**config.mk**
```make
export PLATFORM = ihp-sg13g2
export DESIGN_NAME = zone_alarm_ctrl
export DESIGN_NICKNAME = d
export VERILOG_FILES = /design/src/rtl/zone_alarm_ctrl.sv
export SDC_FILE = /design/constraint.sdc
export NUM_CORES = 1
export LEC_CHECK = 0
export ABC_CLOCK_PERIOD_IN_PS = 1000
export CORE_MARGIN = 20
export CORE_UTILIZATION = 45
export CTS_CLUSTER_SIZE = 4
export DETAILED_ROUTE_END_ITERATION = 6
export DONT_BUFFER_PORTS = 1
export PLACE_DENSITY = 0.75
export SLEW_MARGIN = 5
export SYNTH_ARGS = -nofsm -noshare
export SYNTH_HDL_FRONTEND = slang
export SYNTH_SLANG_ARGS = --single-unit
```
**constraint.sdc**
```tcl
create_clock -name clk_2 -period 1 [get_ports clk_2]
set_input_delay 0 -clock clk_2 [delete_from_list [all_inputs] [get_ports clk_2]]
set_output_delay 0 -clock clk_2 [all_outputs]
set_load 0.05 [all_outputs]
```
**src/rtl/zone_alarm_ctrl.sv**
```systemverilog
// Multi-zone alarm controller: arm/disarm FSM with exit/entry delays, zone trip latching and code disarm.
// Optional build macro ALARM_TIMEOUT_EN: ALARM times out after SIREN_CYCLES and returns to ARMED.
module zone_alarm_ctrl #(
    parameter int                NZONES       = 6,
    parameter int                CODE_W       = 4,
    parameter logic [CODE_W-1:0] CODE         = 4'h9,
    parameter int                EXIT_CYCLES  = 8,
    parameter int                ENTRY_CYCLES = 4,
    parameter logic [NZONES-1:0] INSTANT_MASK = 6'b100000,
    parameter int                MAX_TRIES    = 3,
    parameter int                SIREN_CYCLES = 16,
    localparam int CNT_W = $clog2(((((EXIT_CYCLES > ENTRY_CYCLES) ? EXIT_CYCLES : ENTRY_CYCLES)
                                   > SIREN_CYCLES) ? ((EXIT_CYCLES > ENTRY_CYCLES) ? EXIT_CYCLES
                                   : ENTRY_CYCLES) : SIREN_CYCLES) + 1)
) (
    input  logic              clk_2,
    input  logic              rst_n,
    input  logic              arm,
    input  logic [NZONES-1:0] zones,
    input  logic [CODE_W-1:0] code,
    input  logic              code_enter,
    output logic [2:0]        state,
    output logic [NZONES-1:0] zone_latch,
    output logic              siren,
    output logic              armed_led,
    output logic [CNT_W-1:0]  countdown,
    output logic              arm_fault
);

    localparam int TRY_W = $clog2(MAX_TRIES + 1);

    typedef enum logic [2:0] {
        S_DISARMED = 3'd0,
        S_EXIT     = 3'd1,
        S_ARMED    = 3'd2,
        S_ENTRY    = 3'd3,
        S_ALARM    = 3'd4
    } state_t;

`ifdef ALARM_TIMEOUT_EN
    localparam logic [CNT_W-1:0] ALARM_LOAD = CNT_W'(SIREN_CYCLES - 1);
`else
    localparam logic [CNT_W-1:0] ALARM_LOAD = '0;
`endif

    state_t            state_q, state_d;
    logic [CNT_W-1:0]  cnt_q, cnt_d;
    logic [NZONES-1:0] latch_q, latch_d;
    logic [TRY_W-1:0]  tries_q, tries_d, tries_inc;
    logic              fault_q, fault_d;
    logic              siren_q, siren_d;
    logic              led_q, led_d;
    logic [CNT_W-1:0]  cd_q, cd_d;
    logic              arm_q, code_q;
    logic              arm_rise, code_rise, valid, wrong, show_cnt;

    assign arm_rise  = arm & ~arm_q;
    assign code_rise = code_enter & ~code_q;
    assign valid     = code_rise & (code == CODE);
    assign wrong     = code_rise & (code != CODE);
    assign tries_inc = tries_q + TRY_W'(1);

    always_comb begin
        state_d = state_q;
        cnt_d   = cnt_q;
        latch_d = latch_q;
        tries_d = tries_q;
        fault_d = 1'b0;
        case (state_q)
            S_DISARMED: begin
                if (arm_rise) begin
                    if (zones == '0) begin
                        state_d = S_EXIT;
                        cnt_d   = CNT_W'(EXIT_CYCLES - 1);
                        latch_d = '0;
                        tries_d = '0;
                    end else begin
                        fault_d = 1'b1;
                    end
                end
            end
            S_EXIT: begin
                if (valid)              state_d = S_DISARMED;
                else if (cnt_q == '0)   state_d = S_ARMED;
                else                    cnt_d   = cnt_q - CNT_W'(1);
            end
            S_ARMED: begin
                if (valid) begin
                    state_d = S_DISARMED;
                end else if ((zones & INSTANT_MASK) != '0) begin
                    state_d = S_ALARM;
                    cnt_d   = ALARM_LOAD;
                    latch_d = latch_q | zones;
                end else if (zones != '0) begin
                    state_d = S_ENTRY;
                    cnt_d   = CNT_W'(ENTRY_CYCLES - 1);
                    latch_d = latch_q | zones;
                end
            end
            S_ENTRY: begin
                latch_d = latch_q | zones;
                if (valid) begin
                    state_d = S_DISARMED;
                end else begin
                    if (wrong) tries_d = tries_inc;
                    // Too many wrong codes cuts the entry delay short
                    if ((wrong && tries_inc == TRY_W'(MAX_TRIES)) || cnt_q == '0) begin
                        state_d = S_ALARM;
                        cnt_d   = ALARM_LOAD;
                    end else begin
                        cnt_d = cnt_q - CNT_W'(1);
                    end
                end
            end
            S_ALARM: begin
                latch_d = latch_q | zones;
                if (valid) begin
                    state_d = S_DISARMED;
                end
`ifdef ALARM_TIMEOUT_EN
                else if (cnt_q == '0) begin
                    state_d = S_ARMED;
                end else begin
                    cnt_d = cnt_q - CNT_W'(1);
                end
`endif
            end
            default: state_d = S_DISARMED;
        endcase
        if (state_d == S_DISARMED) tries_d = '0;
    end

    always_comb begin
        siren_d  = (state_d == S_ALARM);
        led_d    = (state_d == S_EXIT) || (state_d == S_ARMED) || (state_d == S_ENTRY);
        show_cnt = (state_d == S_EXIT) || (state_d == S_ENTRY);
`ifdef ALARM_TIMEOUT_EN
        show_cnt = show_cnt || (state_d == S_ALARM);
`endif
        cd_d     = show_cnt ? cnt_d : '0;
    end

    // History registers reset high so a switch held through reset gives no edge
    always_ff @(posedge clk_2 or negedge rst_n) begin
        if (!rst_n) begin
            state_q <= S_DISARMED;
            cnt_q   <= '0;
            latch_q <= '0;
            tries_q <= '0;
            fault_q <= 1'b0;
            siren_q <= 1'b0;
            led_q   <= 1'b0;
            cd_q    <= '0;
            arm_q   <= 1'b1;
            code_q  <= 1'b1;
        end else begin
            state_q <= state_d;
            cnt_q   <= cnt_d;
            latch_q <= latch_d;
            tries_q <= tries_d;
            fault_q <= fault_d;
            siren_q <= siren_d;
            led_q   <= led_d;
            cd_q    <= cd_d;
            arm_q   <= arm;
            code_q  <= code_enter;
        end
    end

    assign state      = state_q;
    assign zone_latch = latch_q;
    assign siren      = siren_q;
    assign armed_led  = led_q;
    assign countdown  = cd_q;
    assign arm_fault  = fault_q;

endmodule

```
**ihp-sg13g2_excerpts/config.mk**
```make
# Excerpt of ihp-sg13g2/config.mk
# A value set with ?= is a default, which the design's own settings replace.
export DONT_USE_CELLS += \
sg13g2_lgcp_1 \
sg13g2_sighold \
sg13g2_slgcp_1 \
sg13g2_dfrbp_2
export MIN_ROUTING_LAYER    ?= Metal2
export MAX_ROUTING_LAYER    ?= Metal5
```
**ihp-sg13g2_excerpts/tech.lef**
```lef
# Excerpt of ihp-sg13g2/lef/sg13g2_tech.lef
LAYER Metal1
  TYPE ROUTING ;
  DIRECTION HORIZONTAL ;
  PITCH 0.42 ;
  WIDTH 0.16 ;
END Metal1
LAYER Metal2
  TYPE ROUTING ;
  DIRECTION VERTICAL ;
  PITCH 0.48 ;
  WIDTH 0.20 ;
END Metal2
LAYER Metal3
  TYPE ROUTING ;
  DIRECTION HORIZONTAL ;
  PITCH 0.42 ;
  WIDTH 0.20 ;
END Metal3
LAYER Metal4
  TYPE ROUTING ;
  DIRECTION VERTICAL ;
  PITCH 0.48 ;
  WIDTH 0.20 ;
END Metal4
LAYER Metal5
  TYPE ROUTING ;
  DIRECTION HORIZONTAL ;
  PITCH 0.42 ;
  WIDTH 0.20 ;
END Metal5
# Excerpt of ihp-sg13g2/lef/sg13g2_stdcell.lef
SITE CoreSite
  CLASS CORE ;
  SIZE 0.48 BY 3.78 ;
END CoreSite
```
**ihp-sg13g2_excerpts/setRC.tcl**
```tcl
# Excerpt of ihp-sg13g2/setRC.tcl
# kohm/um and pF/um, for estimates until the routed wires are extracted.
set_layer_rc -layer Metal2 -resistance 2.53519E-03 -capacitance 1.69121E-04
set_layer_rc -layer Metal3 -resistance 1.54329E-03 -capacitance 1.82832E-04
set_layer_rc -layer Metal4 -resistance 6.31424E-04 -capacitance 1.66454E-04
set_layer_rc -layer Metal5 -resistance 6.84051E-04 -capacitance 8.57431E-05
set_wire_rc -signal -resistance 2.07259E-03 -capacitance 1.73072E-04
set_wire_rc -clock -resistance 2.48603E-03 -capacitance 1.44812E-04
```
**ihp-sg13g2_excerpts/cells.lib**
```liberty
/* An excerpt, not the whole library; the values are those that the flow read. Cells: for some kinds
   of gate, the type with the most instances after synthesis (run 1). It also covers part of the
   worst setup path after synthesis (run 1). Delay tables are given for some arcs of that path, cut
   to the rows and columns near its slews and loads. Of an arc's conditions, only those that set its
   delay on the path are kept. The other tables are samples, cut to their first index points. Other
   cells, attributes and tables are omitted. */
/* ihp-sg13g2/lib/sg13g2_stdcell_typ_1p20V_25C.lib */
library (sg13g2_stdcell_typ_1p20V_25C) {
  delay_model : table_lookup;
  capacitive_load_unit (1,pf);
  leakage_power_unit : "1pW";
  time_unit : "1ns";
  voltage_unit : "1V";
  input_threshold_pct_fall : 50;
  input_threshold_pct_rise : 50;
  nom_temperature : 25;
  nom_voltage : 1.2;
  output_threshold_pct_fall : 50;
  output_threshold_pct_rise : 50;
  slew_lower_threshold_pct_fall : 20;
  slew_lower_threshold_pct_rise : 20;
  slew_upper_threshold_pct_fall : 80;
  slew_upper_threshold_pct_rise : 80;
  operating_conditions (sg13g2_stdcell_typ_1p20V_25C) {
    process : 1;
    temperature : 25;
    voltage : 1.2;
  }
  power_lut_template (POWER_7x7ds1) {
    variable_1 : input_transition_time;
    variable_2 : total_output_net_capacitance;
  }
  lu_table_template (TIMING_DELAY_7x7ds1) {
    variable_1 : input_net_transition;
    variable_2 : total_output_net_capacitance;
  }
  power_lut_template (passive_POWER_7x1ds1) {
    variable_1 : input_transition_time;
  }
  cell (sg13g2_a21oi_1) {
    area : 9.072;
    cell_leakage_power : 114.477;
    pin (Y) {
      direction : "output";
      function : "!((A1*A2)+B1)";
      max_capacitance : 0.3;
      internal_power () {
        related_pin : "B1";
        rise_power (POWER_7x7ds1) {
          index_1 ("0.0186, 0.0966, 0.174");
          index_2 ("0.001, 0.0234");
          values ( \
            "0.00220478, 0.00264468", \
            "0.00214634, 0.00240001", \
            "0.00229774, 0.00232475" \
          );
        }
      }
    }
    pin (A1) {
      direction : "input";
      capacitance : 0.00301392;
    }
    pin (A2) {
      direction : "input";
      capacitance : 0.00304949;
    }
    pin (B1) {
      direction : "input";
      capacitance : 0.00287829;
    }
  }
  cell (sg13g2_a21oi_2) {
    area : 14.5152;
    pin (Y) {
      direction : "output";
      function : "!((A1*A2)+B1)";
      max_capacitance : 0.6;
      timing () {
        related_pin : "B1";
        timing_sense : negative_unate;
        timing_type : combinational;
        when : "(A1 * !A2)";
        cell_fall (TIMING_DELAY_7x7ds1) {
          index_1 ("0.0186, 0.0966, 0.174");
          index_2 ("0.001, 0.0468");
          values ( \
            "0.0200406, 0.0739098", \
            "0.0394624, 0.119988", \
            "0.0497939, 0.154382" \
          );
        }
      }
    }
    pin (A1) {
      direction : "input";
      capacitance : 0.00581304;
    }
    pin (A2) {
      direction : "input";
      capacitance : 0.00608028;
    }
    pin (B1) {
      direction : "input";
      capacitance : 0.00564011;
    }
  }
  cell (sg13g2_a221oi_1) {
    area : 14.5152;
    pin (Y) {
      direction : "output";
      function : "!((A1*A2)+(B1*B2)+C1)";
      max_capacitance : 0.3;
      timing () {
        related_pin : "B2";
        timing_sense : negative_unate;
        timing_type : combinational;
        when : "(A1 * !A2 * B1 * !C1)";
        cell_rise (TIMING_DELAY_7x7ds1) {
          index_1 ("0.0186, 0.0966");
          index_2 ("0.001, 0.0234");
          values ( \
            "0.107336, 0.3069", \
            "0.136267, 0.33759" \
          );
        }
      }
    }
    pin (A1) {
      direction : "input";
      capacitance : 0.00296655;
    }
    pin (A2) {
      direction : "input";
      capacitance : 0.00300247;
    }
    pin (B1) {
      direction : "input";
      capacitance : 0.00292453;
    }
    pin (B2) {
      direction : "input";
      capacitance : 0.00302059;
    }
    pin (C1) {
      direction : "input";
      capacitance : 0.0028559;
    }
  }
  cell (sg13g2_and4_1) {
    area : 14.5152;
    pin (X) {
      direction : "output";
      function : "(A*B*C*D)";
      max_capacitance : 0.3;
      timing () {
        related_pin : "D";
        timing_sense : positive_unate;
        timing_type : combinational;
        cell_rise (TIMING_DELAY_7x7ds1) {
          index_1 ("0.0186, 0.0966");
          index_2 ("0.001, 0.0234");
          values ( \
            "0.139669, 0.222515", \
            "0.167619, 0.250848" \
          );
        }
      }
    }
    pin (A) {
      direction : "input";
      capacitance : 0.00236977;
    }
    pin (B) {
      direction : "input";
      capacitance : 0.00249579;
    }
    pin (C) {
      direction : "input";
      capacitance : 0.00249119;
    }
    pin (D) {
      direction : "input";
      capacitance : 0.00249915;
    }
  }
  cell (sg13g2_buf_4) {
    area : 14.5152;
    pin (X) {
      direction : "output";
      function : "A";
      max_capacitance : 1.2;
      timing () {
        related_pin : "A";
        timing_sense : positive_unate;
        timing_type : combinational;
        cell_rise (TIMING_DELAY_7x7ds1) {
          index_1 ("0.174, 0.3294");
          index_2 ("0.001, 0.0936");
          values ( \
            "0.142069, 0.221334", \
            "0.186016, 0.270647" \
          );
        }
      }
    }
    pin (A) {
      direction : "input";
      capacitance : 0.00370215;
    }
  }
  cell (sg13g2_buf_8) {
    area : 23.5872;
    pin (X) {
      direction : "output";
      function : "A";
      max_capacitance : 2.4;
      timing () {
        related_pin : "A";
        timing_sense : positive_unate;
        timing_type : combinational;
        cell_rise (TIMING_DELAY_7x7ds1) {
          index_1 ("0.0186, 0.0966, 0.174");
          index_2 ("0.001, 0.1872");
          values ( \
            "0.0558704, 0.128711", \
            "0.0936785, 0.167695", \
            "0.118276, 0.194256" \
          );
        }
      }
    }
    pin (A) {
      direction : "input";
      capacitance : 0.00856578;
    }
  }
  cell (sg13g2_dfrbpq_1) {
    area : 48.9888;
    cell_leakage_power : 510.516;
    pin (Q) {
      direction : "output";
      function : "IQ";
      max_capacitance : 0.3;
      timing () {
        related_pin : "CLK";
        timing_sense : non_unate;
        timing_type : rising_edge;
        cell_rise (TIMING_DELAY_7x7ds1) {
          index_1 ("0.0186, 0.0966, 0.174");
          index_2 ("0.0234, 0.039, 0.0648");
          values ( \
            "0.221556, 0.264872, 0.336742", \
            "0.259702, 0.303134, 0.374646", \
            "0.28525, 0.328671, 0.400172" \
          );
        }
      }
    }
    pin (CLK) {
      direction : "input";
      capacitance : 0.00276968;
      internal_power () {
        rise_power (passive_POWER_7x1ds1) {
          index_1 ("0.0186, 0.0966, 0.174");
          values ( \
            "0.0110468, 0.0106605, 0.0106869" \
          );
        }
      }
    }
    pin (D) {
      direction : "input";
      capacitance : 0.00141962;
    }
    pin (RESET_B) {
      direction : "input";
      capacitance : 0.00508666;
    }
    ff (IQ,IQN) {
      clear : "RESET_B'";
      clocked_on : "CLK";
      next_state : "D";
    }
  }
  cell (sg13g2_inv_1) {
    area : 5.4432;
    cell_leakage_power : 63.0032;
    pin (Y) {
      direction : "output";
      function : "!(A)";
      max_capacitance : 0.3;
    }
    pin (A) {
      direction : "input";
      capacitance : 0.00286745;
    }
  }
  cell (sg13g2_nor2_1) {
    area : 7.2576;
    cell_leakage_power : 82.9235;
    pin (Y) {
      direction : "output";
      function : "!(A+B)";
      max_capacitance : 0.3;
      timing () {
        related_pin : "B";
        timing_sense : negative_unate;
        timing_type : combinational;
        cell_fall (TIMING_DELAY_7x7ds1) {
          index_1 ("0.0186, 0.0966, 0.174");
          index_2 ("0.001, 0.0234, 0.039");
          values ( \
            "0.0219387, 0.0737406, 0.108211", \
            "0.0431965, 0.119781, 0.157191", \
            "0.0545436, 0.154157, 0.198188" \
          );
        }
      }
    }
    pin (A) {
      direction : "input";
      capacitance : 0.00304068;
    }
    pin (B) {
      direction : "input";
      capacitance : 0.00291906;
    }
  }
  cell (sg13g2_o21ai_1) {
    area : 9.072;
    cell_leakage_power : 126.64;
    pin (Y) {
      direction : "output";
      function : "!((A1+A2)*B1)";
      max_capacitance : 0.3;
    }
    pin (A1) {
      direction : "input";
      capacitance : 0.00337155;
    }
    pin (A2) {
      direction : "input";
      capacitance : 0.0033406;
    }
    pin (B1) {
      direction : "input";
      capacitance : 0.00320963;
    }
  }
}
```
**Word-level counts from Yosys, hierarchy flattened**

Index checks and enable logic that the tools add are counted.
W data, S select, Z words.

- Register bits after elaboration: 26
- Input bits: 14
- Output and inout port bits: 17
- Logic and storage cells: 90

- Bitwise logic cells: 7
- Multiplexer cells: 37
- Eq/ne operators: 19
- Reductions and logical operators: 15
- Add/subtract/negate cells: 2

Operator list:

| kind | count |
|---|---|
| $mux W5 | 10 |
| $mux W3 | 10 |
| $mux W6 | 5 |
| $pmux W5 S4 | 1 |
| $pmux W6 S3 | 1 |
| $ne A3 B3 Y1 const B | 5 |
| $pmux W3 S5 | 1 |
| $eq A3 B2 Y1 const B | 4 |
| $mux W2 | 5 |
| $reduce_and A5 Y1 | 2 |
| $eq A3 B1 Y1 const B | 2 |
| $eq A3 B3 Y1 const B | 2 |
| $logic_not A3 Y1 | 2 |
| $logic_not A6 Y1 | 1 |
| $ne A2 B2 Y1 const B | 3 |
| $or A6 B6 Y6 | 1 |
| $reduce_bool A3 Y1 | 2 |
| $reduce_bool A6 Y1 | 1 |
| $logic_not A5 Y1 | 1 |
| $sub A5 B1 Y5 const B | 1 |
| $and A1 B1 Y1 | 4 |
| $eq A4 B4 Y1 const B | 1 |
| $logic_or A1 B1 Y1 | 4 |
| $ne A4 B4 Y1 const B | 1 |
| 7 further kinds | 10 |

**Depth between registers and ports, before layout**

Gate-level depths: netlist (run 1).

- Word-level depth: 11
- Mapped depth: 8

**Worst setup path after synthesis (run 1)**

No wires, ideal clock.

- Path type: reg2reg
- From: register, netlist name siren
- To: register latch_q[0] (netlist: zone_latch[0])
- Slack: -0.208 ns
- Setup time: 0.122 ns
- Data required time: 0.878 ns
- Cell stages (with the launch flop): 8
- Arrival: 1.086 ns
- Buffers on the path: 3
- Cells stage by stage: dfrbpq_1 -> buf_4 -> nor2_1 -> a221oi_1 -> buf_2 -> and4_1 -> buf_8 -> a21oi_2

RTL lines:

| element | line | text |
|---|---|---|
| to (signal assigned) | 159 | `latch_q <= latch_d;` |
| to (decl) | 48 | `logic [NZONES-1:0] latch_q, latch_d;` |

**Worst setup path in the final report (run 1)**

- From: register state_q[1] (netlist: state[1])
- To: register cd_q[2] (netlist: countdown[2])

- Cells in the longest elaborated chain, start to end: 7
- Elaborated cells on any way between the ends: 21
- Those cells by class: eq/ne (6); mux (13); reduce/logical (2)

RTL lines:

| element | line | text |
|---|---|---|
| from (decl) | 46 | `state_t state_q, state_d;` |
| from (signal assigned) | 157 | `state_q <= state_d;` |
| $mux W3 | 94 | `end else if (zones != '0) begin` |
| $mux W3 | 90 | `end else if ((zones & INSTANT_MASK) != '0) begin` |
| $mux W3 | 88 | `if (valid) begin` |
| $pmux W3 S5 | 69 | `case (state_q)` |
| $eq A3 B1 Y1 / $eq A3 B2 Y1 (equally long branches) | 136 | `show_cnt = (state_d == S_EXIT) \|\| (state_d == S_ENTRY);` |
| $logic_or A1 B1 Y1 | 136 |  |
| $mux W5 * | 140 | `cd_d = show_cnt ? cnt_d : '0;` |
| net cd_d[2] | 53 | `logic [CNT_W-1:0] cd_q, cd_d;` |
| to (signal assigned) | 153 | `cd_q <= '0;` |
| to (signal assigned) | 164 | `cd_q <= cd_d;` |
| to (decl) | 53 |  |

Mark *: on every way through the listed nets, which the timed path passes. The rest lies on a longest branch.
A chain may end at the register's enable or synchronous reset.

**The excerpt's cells in the synthesized netlist (run 1)**

Cells by type:

| cell type | count | total area (sq um) |
|---|---|---|
| dfrbpq_1 | 25 | 1224.7 |
| inv_1 | 16 | 87.1 |
| a21oi_1 | 14 | 127.0 |
| nor2_1 | 14 | 101.6 |
| o21ai_1 | 11 | 99.8 |
| a21oi_2 | 7 | 101.6 |
| a221oi_1 | 7 | 101.6 |
| and4_1 | 5 | 72.6 |
| buf_8 | 3 | 70.8 |
| buf_4 | 1 | 14.5 |
| types not in the excerpt (17) | 62 | 633.0 |
| total | 165 | 2634.2 |

**Worst setup path after synthesis (run 1), arc by arc**

No wires, ideal clock.

- Path type: reg2reg
- Launch clock arrival: 0.0000 ns

Arcs:

| cell type | arc | edge in and out | input transition (ns) | output load (pF) | arc delay (ns) | arrival at the output (ns) |
|---|---|---|---|---|---|---|
| dfrbpq_1 | CLK to Q | rise to rise | 0.0000 | 0.0562 | 0.3036 | 0.3036 |
| buf_4 | A to X | rise to rise | 0.2344 | 0.0313 | 0.1857 | 0.4893 |
| nor2_1 | B to Y | rise to fall | 0.0565 | 0.0052 | 0.0441 | 0.5334 |
| a221oi_1 | B2 to Y | fall to rise | 0.0306 | 0.0027 | 0.1266 | 0.6600 |
| buf_2 | A to X | rise to rise | 0.1143 | 0.0212 | 0.1305 | 0.7906 |
| and4_1 | D to X | rise to rise | 0.0570 | 0.0087 | 0.1820 | 0.9726 |
| buf_8 | A to X | rise to rise | 0.0609 | 0.0347 | 0.0897 | 1.0623 |
| a21oi_2 | B1 to Y | rise to fall | 0.0324 | 0.0014 | 0.0240 | 1.0863 |

- Arrival: 1.0863 ns
- Data required time: 0.8780 ns
- Slack: -0.2084 ns

==> run metrics, run 1 <==
status complete, but fails checks; failing checks setup timing; # Taps 0; endpoints failing setup 13; Util after Layout 0.6408; Chip Height 116.5 um; register share of total power 0.531; DR iter-0 viols about 140; CTS tree built; total power between 3 and 4 mW; Main synth FF type dfrbpq_1; Combinational Power Share 0.352; Initial Utilization 0.4806; final instance area 3513 um^2; kind of end point of the critical path flop; max_slew headroom 0.8971; full die area roughly 14,000 um^2; antenna-violating nets left 0; Min Hold Slack approximately 0.05 ns; Layout area overhead 33.33%; H-tree lvl count 2; maximum vdd drop 5082 uV; Inst Count DP ~210; TritonCTS Buffers 5; P_sw between 1 and 1.5 mW; Fin Clk Skew roughly 0.0080 ns; Place WS -0.04066 ns; Port Buffers 0; deepest clock path buffer count 2; period utilization 1.087; via count about 1,600; drt pass-1 iters 4; crit path time final between 1 and 1.5 ns; Synth Instances around 170; Non-Filler Instances roughly 260; DR DRC count 0; Pleak about 150 nW; Worst EP required between 1 and 1.5 ns; final WL 6.572 mm; Top Ports 31; Switching Share 0.3243; RSZ-0062 raised after global routing yes; setup TNS -0.6576 ns; WL Metal2 about 3.3 mm; cell area after synthesis between 2000 and 3000 um^2; Seq/Total Area, Yosys 0.4649; clk root buf buf_4; ANT cells 0; CTS sink count 25; DR WL Metal4 ~560 um; Synth cell types 27; initial antenna violation count 0; most frequent cells in the layout buf_1, dfrbpq_1, inv_1; post-DP HPWL around 4.4 mm; Fin. Hold Viols 0; Skew-Pair Late Insertion Delay around 0.20 ns; largest net degree at the start of global routing 26; Final nets ~270; routed len/inst 25.67 um; chip width about 120 um; max-fanout violation count 0; CP Launch Type flop; share of cells above drive strength 1 0.2227; Power per Cell Area about 1000 nW/um^2; final worst slack -0.08689 ns; Mapped Nets around 180; Final Max Slew Viols 0; Critical Path AT 1.14 ns; Core Rows 19; Worst-path clk slew 0.04 ns; vias in the first global route 1,558; Crit Path Class reg -> reg; Routability Congestion slightly above 0.5; worst-margin pin slew 0.2579 ns; yosys warns 1; first-pass GRT wire length between 9 and 10 mm; Max-Cap Viols 0; Synth Area per Inst roughly 16 um^2; Tot GR Track Use 0.06435; Yosys reg bits 25; Placed Area between 2000 and 3000 um^2; total gr overflow 0; wire length on Metal3 2.734 mm; CP max FO 6; Min-Delay Path Class in -> reg; placeable core area between 5000 and 6000 um^2; commonest non-fill, non-tap cell in the layout buf_1; Int Pwr roughly 2.4 mW; vias per inst between 6 and 7; Clock Power Share 0.117; Max Clk Rate approximately 920 MHz
## cell type report
cell class / instances / area (um^2)
fill: 261 / 1969
multi-input combinational: 115 / 1279
sequential: 25 / 1236
timing repair buffer: 92 / 812.9
inverter: 16 / 96.16
clock buffer: 5 / 72.58
clock inverter: 3 / 16.33
## power groups by stage
stage          Combinational [mW]  Sequential, mW  Clock [mW]
2_1_floorplan               0.516            2.11           0
3_3_place_gp                0.998            1.87           0
3_5_place_dp                 1.03            1.88           0
4_1_cts                      1.12            1.86       0.423
5_1_grt                      1.33            1.88       0.455
6_report                     1.23            1.86       0.412
## layer usage
metal	global-route usage	share of wire
Metal5	0	0
Metal4	0	0.085
Metal3	0.09754	0.42
Metal2	0.1692	0.50
## path summary, 6_finish.rpt
kind | startpoint | cells after the start | slack [ns] | end
setup / recovery | state[1] | 6 | -0.09 | countdown[2]
min in group asynchronous | rst_n | 2 | 0.48 | zone_latch[4]
setup reg to reg | state[1] | 6 | -0.09 | countdown[2]
hold reg to reg | zone_latch[2] | 2 | 0.31 | zone_latch[2]
max in group asynchronous | rst_n | 3 | 0.20 | arm_fault
hold / removal | zones[5] | 3 | 0.05 | countdown[4]
## Yosys cell counts (5+ instances only)
cell | count | share of area
a221oi_1 | 7 | 0.039
a21oi_2 | 7 | 0.039
nor2_1 | 14 | 0.039
and4_1 | 5 | 0.028
o21ai_1 | 11 | 0.038
a22oi_1 | 7 | 0.029
inv_1 | 16 | 0.033
a21oi_1 | 14 | 0.048
nand3_1 | 7 | 0.024
nand2_1 | 10 | 0.028
dfrbpq_1 | 25 | 0.46
## state kept, by name (all words and copies together) (netlist names)
register,count
arm_q,1
zone_latch,6
siren,1
armed_led,1
arm_fault,1
tries_q,2
state,2
countdown,5
cnt_q,5
code_q,1
## cells by family (layout without fill, tap and decap cells)
kind of cell | after synthesis | in the layout | share of synthesized area
buf+inv | 25 | 116 | 0.08128
flops | 25 | 25 | 0.4649
simple gates | 67 | 67 | 0.2521
compound gates | 48 | 48 | 0.2017
## worst max-delay path, cell delays in order, from the launching register on
cell and delay, ns:
dfrbpq_2 0.25, nand2b_1 0.13, nor3_2 0.17, buf_1 0.11
a221oi_1 0.07, buf_2 0.14, a221oi_1 0.09
## repair_timing
item	CTS	global route
pin swaps	14	25
setup buffers	19	5
gates resized for setup	12	16
setup endpoints to repair	16	22
hold buffers	9	0
hold endpoints to repair	34	0
(Power assumes the default switching activity.)
==> run 2, diff against run 1 <==
--- a/config.mk
+++ b/config.mk
@@ -6,11 +6,12 @@
 export NUM_CORES = 1
 export LEC_CHECK = 0
 export ABC_CLOCK_PERIOD_IN_PS = 1000
-export CORE_MARGIN = 20
+export CORE_MARGIN = 22
 export CORE_UTILIZATION = 45
 export CTS_CLUSTER_SIZE = 4
 export DETAILED_ROUTE_END_ITERATION = 6
 export DONT_BUFFER_PORTS = 1
+export GPL_ROUTABILITY_DRIVEN = 0
 export PLACE_DENSITY = 0.75
 export SLEW_MARGIN = 5
 export SYNTH_ARGS = -nofsm -noshare
==> run metrics, run 2 (synthesized netlist as in run 1, its figures left out) <==
Initial Utilization 0.4566; Final nets between 200 and 300; CTS sink count 25; DR DRC count 0; Worst-path clk slew approximately 0.05 ns; setup TNS -0.9176 ns; Switching Share 0.3260; Chip Height 120.5 um; maximum vdd drop 8193 uV; DR iter-0 viols around 130; failing checks setup timing; final worst slack -0.08557 ns; endpoints failing setup 19; Pleak around 170 nW; full die area between 10,000 and 15,000 um^2; H-tree lvl count 2; initial antenna violation count 0; Final Max Slew Viols 0; # Taps 0; Max stage delay on crit path approximately 0.24 ns; Top Ports 31; CTS tree built; max-fanout violation count 0; max reg flops 6; routed len/inst approximately 26 um; placeable core area 5770 um^2; Register Area about 1200 um^2; period utilization 1.086; first-pass GRT wire length between 9 and 10 mm; RSZ-0062 raised after global routing yes; Int Pwr roughly 2.3 mW; post-DP HPWL 4.628 mm; Critical Path AT between 1 and 1.5 ns; Worst path top cell family by delay compound AO/OA/AOI/OAI gates; Crit. path cell count 6; CP max FO 3; max_slew headroom 0.8322; Tot GR Track Use 0.06153; status complete, but fails checks; Power per Cell Area roughly 1000 nW/um^2; deepest clock path buffer count 2; Clock Power Share 0.119; vias per inst 6.534; P_sw between 1 and 1.5 mW; Combinational Power Share 0.344; Worst EP required 1.07 ns; Fin. Hold Viols 0; commonest non-fill, non-tap cell in the layout buf_1; Max Clk Rate approximately 920 MHz; worst r2r path cells 6; TritonCTS Buffers 5; crit path time final approximately 1.1 ns; ANT cells 0; register share of total power 0.537; via count 1,614; clk root buf buf_4; Max-Cap Viols 0; Port Buffers 0; chip width ~120 um; worst-margin pin slew 0.4208 ns; Util after Layout 0.5950; final WL between 6 and 7 mm; largest net degree at the start of global routing 26; kind of end point of the critical path flop; total gr overflow 0; Core Rows 20; slowest cell on the critical path a221oi_1; CP Launch Type flop; Layout fillers slightly above 300; critical-path cell list nand3b_1 -> a21oi_2 -> a221oi_1 -> a221oi_1 -> buf_2 -> o21ai_1; Crit Path Class reg -> reg; area occupied by multi-input gates about 1300 um^2; vias in the first global route 1,607; antenna-violating nets left 0; Skew-Pair Late Insertion Delay 0.19 ns; hold depth 3; cell mode on critical path a221oi_1; drt pass-1 iters 4; Min-Delay Path Class in -> reg; critical path buffer and inverter count 1; most frequent cells in the layout buf_1, dfrbpq_1, inv_1; Layout area overhead 30.30%; share of cells above drive strength 1 0.2065; Fin Clk Skew ~0.003 ns
-- run 2: metal layers --
metal   share of wire  routed length, um  track usage  vias up
Metal1              -                  -            -      775
Metal2           0.49               3166       0.1526      743
Metal3           0.43               2791      0.09568       96
Metal4          0.084                545     0.006063        0
Metal5              0                  0            0        -
-- run 2: cell type report --
cell class / count / area share
Clock inverter: 3 / 0.004757
Multi-Input combinational cell: 115 / 0.3647
Clock buffer: 5 / 0.02114
Sequential cell: 25 / 0.3594
Timing Repair Buffer: 83 / 0.2241
Inverter: 16 / 0.02590
-- run 2: path summary, 6_finish.rpt --
path                                     from       endpoint  slack, ns
worst max-delay path               tries_q[0]      armed_led      -0.09
worst min-delay path                 zones[5]   countdown[4]       0.02
worst max register to register     tries_q[0]      armed_led      -0.09
worst min register to register  zone_latch[3]  zone_latch[3]       0.31
max in group asynchronous               rst_n  zone_latch[2]       0.09
min in group asynchronous               rst_n  zone_latch[4]       0.36
-- run 2: per-stage QoR --
step                cell area (um^2)  setup slack (ns)  instances  power, mW  hold slack [ns]
floorplan                       2660          -0.09019        165      2.622          0.05084
global placement                2996          -0.05051        216      2.886          0.05487
detailed placement              2996          -0.06513        216      2.926          0.05565
CTS                             3344          -0.05419        242      3.414          0.01447
global route                    3433           -0.1657        247      3.633          0.03812
finish                          3433          -0.08557        247      3.482          0.02217
-- run 2: what timing repair did --
item / in CTS / in global routing
endpoints found under the setup margin: 17 / 22
gates resized for setup: 11 / 11
hold buffers: 9 / 0
hold endpoints to repair: 34 / 0
setup buffers: 10 / 2
pin swaps: 17 / 15
-- run 2: worst reg2reg max path, delay by kind of cell, from the launching register on --
kind	cells	stage delay [ns]
AOI/OAI and AO/OA	4	0.51
DFF	1	0.19
buffers and inverters	1	0.15
and+or+nand+nor	1	0.12
-- run 2: power groups by stage --
stage	clock [mW]	sequential, mW	combinational (mW)
6_report	0.413	1.87	1.20
5_1_grt	0.449	1.89	1.30
4_1_cts	0.417	1.87	1.13
3_5_place_dp	0	1.89	1.04
3_3_place_gp	0	1.88	1.01
2_1_floorplan	0	2.11	0.516
==> run 3, diff against run 2 <==
--- a/config.mk
+++ b/config.mk
@@ -12,7 +12,7 @@
 export DETAILED_ROUTE_END_ITERATION = 6
 export DONT_BUFFER_PORTS = 1
 export GPL_ROUTABILITY_DRIVEN = 0
-export PLACE_DENSITY = 0.75
+export PLACE_DENSITY_LB_ADDON = 0.08
 export SLEW_MARGIN = 5
 export SYNTH_ARGS = -nofsm -noshare
 export SYNTH_HDL_FRONTEND = slang
==> run metrics, run 3 (synthesized netlist as in run 1, its figures left out) <==
Critical Path AT between 1 and 1.5 ns; DR iter-0 viols between 100 and 150; Crit. path cell count 6; Tot GR Track Use 0.06030; Crit Path Class reg -> reg; CP max FO 5; Pleak roughly 160 nW; most frequent cells in the layout buf_1, dfrbpq_1, buf_2; Worst EP required about 1.1 ns; Final Max Slew Viols 0; Switching Share 0.3238; Power per Cell Area between 900 and 1000 nW/um^2; slowest cell on the critical path dfrbpq_2; post-DP HPWL 4.546 mm; Combinational Power Share 0.337; via count 1,601; drt pass-1 iters 4; failing checks setup timing; Max stage delay on crit path 0.22 ns; Min-Delay Path Class in -> reg; antenna-violating nets left 0; Initial Utilization 0.4566; share of cells above drive strength 1 0.2201; clk root buf buf_4; Skew-Pair Late Insertion Delay 0.20 ns; Max-Cap Viols 0; Int Pwr about 2.3 mW; max_slew headroom 0.9046; status complete, but fails checks; crit path time final around 1.1 ns; vias in the first global route between 1,500 and 2,000; max reg flops 6; period utilization 1.097; ANT cells 0; placeable core area just under 6000 um^2; Place WS -0.08476 ns; Final nets 272; initial antenna violation count 0; RSZ-0062 raised after global routing yes; endpoints failing setup 20; final instance area between 3000 and 4000 um^2; critical-path cell list buf_8 -> nand2b_1 -> nor3_2 -> nand3_1 -> buf_2 -> a221oi_1; final worst slack -0.09743 ns; full die area ~15,000 um^2; Layout area overhead 32.71%; Core Rows 20; first-pass GRT wire length 9.640 mm; Top Ports 31; chip width 120.5 um; total gr overflow 0; Layout fillers between 300 and 400; worst r2r path cells 6; Worst-path clk slew roughly 0.060 ns; register share of total power 0.537; kind of end point of the critical path flop; Clock Power Share 0.126; commonest non-fill, non-tap cell in the layout buf_1; Fin. Hold Viols 0; largest net degree at the start of global routing 26; deepest clock path buffer count 2; hold depth 2; Worst path top cell family by delay simple AND/OR/NAND/NOR gates; total power roughly 3.5 mW; Max Clk Rate between 900 and 1000 MHz; critical path buffer and inverter count 2; H-tree lvl count 2; DR DRC count 0; TritonCTS Buffers 5; area occupied by multi-input gates approximately 1300 um^2; CP Launch Type flop; final WL 6.336 mm; CTS tree built; Port Buffers 0; routed len/inst roughly 24 um; max-fanout violation count 0; Placed Area 3039 um^2; # Taps 0; worst-margin pin slew about 0.24 ns; Fin Clk Skew roughly 0.013 ns; vias per inst about 6.2; CTS sink count 25; Register Area around 1200 um^2; P_sw approximately 1.1 mW; Chip Height 120.5 um; maximum vdd drop 9007 uV
==> run 3: power by group through the flow <==
stage | Sequential (mW) | Clock, mW | Combinational (mW)
finish | 1.85 | 0.433 | 1.16
global route | 1.87 | 0.475 | 1.26
global placement | 1.88 | 0 | 1.03
CTS | 1.86 | 0.443 | 1.13
detailed placement | 1.88 | 0 | 1.05
floorplan | 2.11 | 0 | 0.516
==> run 3: worst paths after layout <==
check                              start  slack [ns]       endpoint
max in group asynchronous          rst_n        0.26      arm_fault
hold / removal                code_enter        0.07       state[1]
hold reg to reg            zone_latch[2]        0.30  zone_latch[2]
min in group asynchronous          rst_n        0.43  zone_latch[5]
setup reg to reg                state[1]        -0.1   countdown[4]
setup / recovery                state[1]        -0.1   countdown[4]
==> run 3: cell type report <==
| cell class | instances | area share |
|---|---|---|
| multi-input cells | 115 | 0.3601 |
| flip-flops and latches | 25 | 0.3534 |
| repair buffers | 95 | 0.2351 |
| inverters | 16 | 0.02595 |
| clock buffers | 5 | 0.02076 |
| clock inverters | 3 | 0.004670 |
==> run 3: stage by stage <==
step                      setup TNS, ns  hold slack [ns]  std cells    util
final                            -1.017          0.06700        259  0.6060
after global routing             -2.427          0.06660        259  0.6060
after CTS                       -0.3620          0.05698        252  0.5915
after detailed placement        -0.9394          0.05404        224  0.5267
after global placement          -0.3812          0.05433        224  0.5267
after floorplan                 -0.7624          0.05084        165       -
==> run 3: metal layers <==
layer,global-route usage,wire (um)
Metal5,0,0
Metal4,0,327
Metal3,0.09468,2899
Metal2,0.1543,3108
==> run 3: timing repair <==
item / in CTS / in global routing
hold buffers: 9 / 0
endpoints found under the setup margin: 20 / 22
setup buffers: 11 / 3
resized for setup: 13 / 8
pin swaps: 15 / 11
endpoints found under the hold margin: 34 / 0
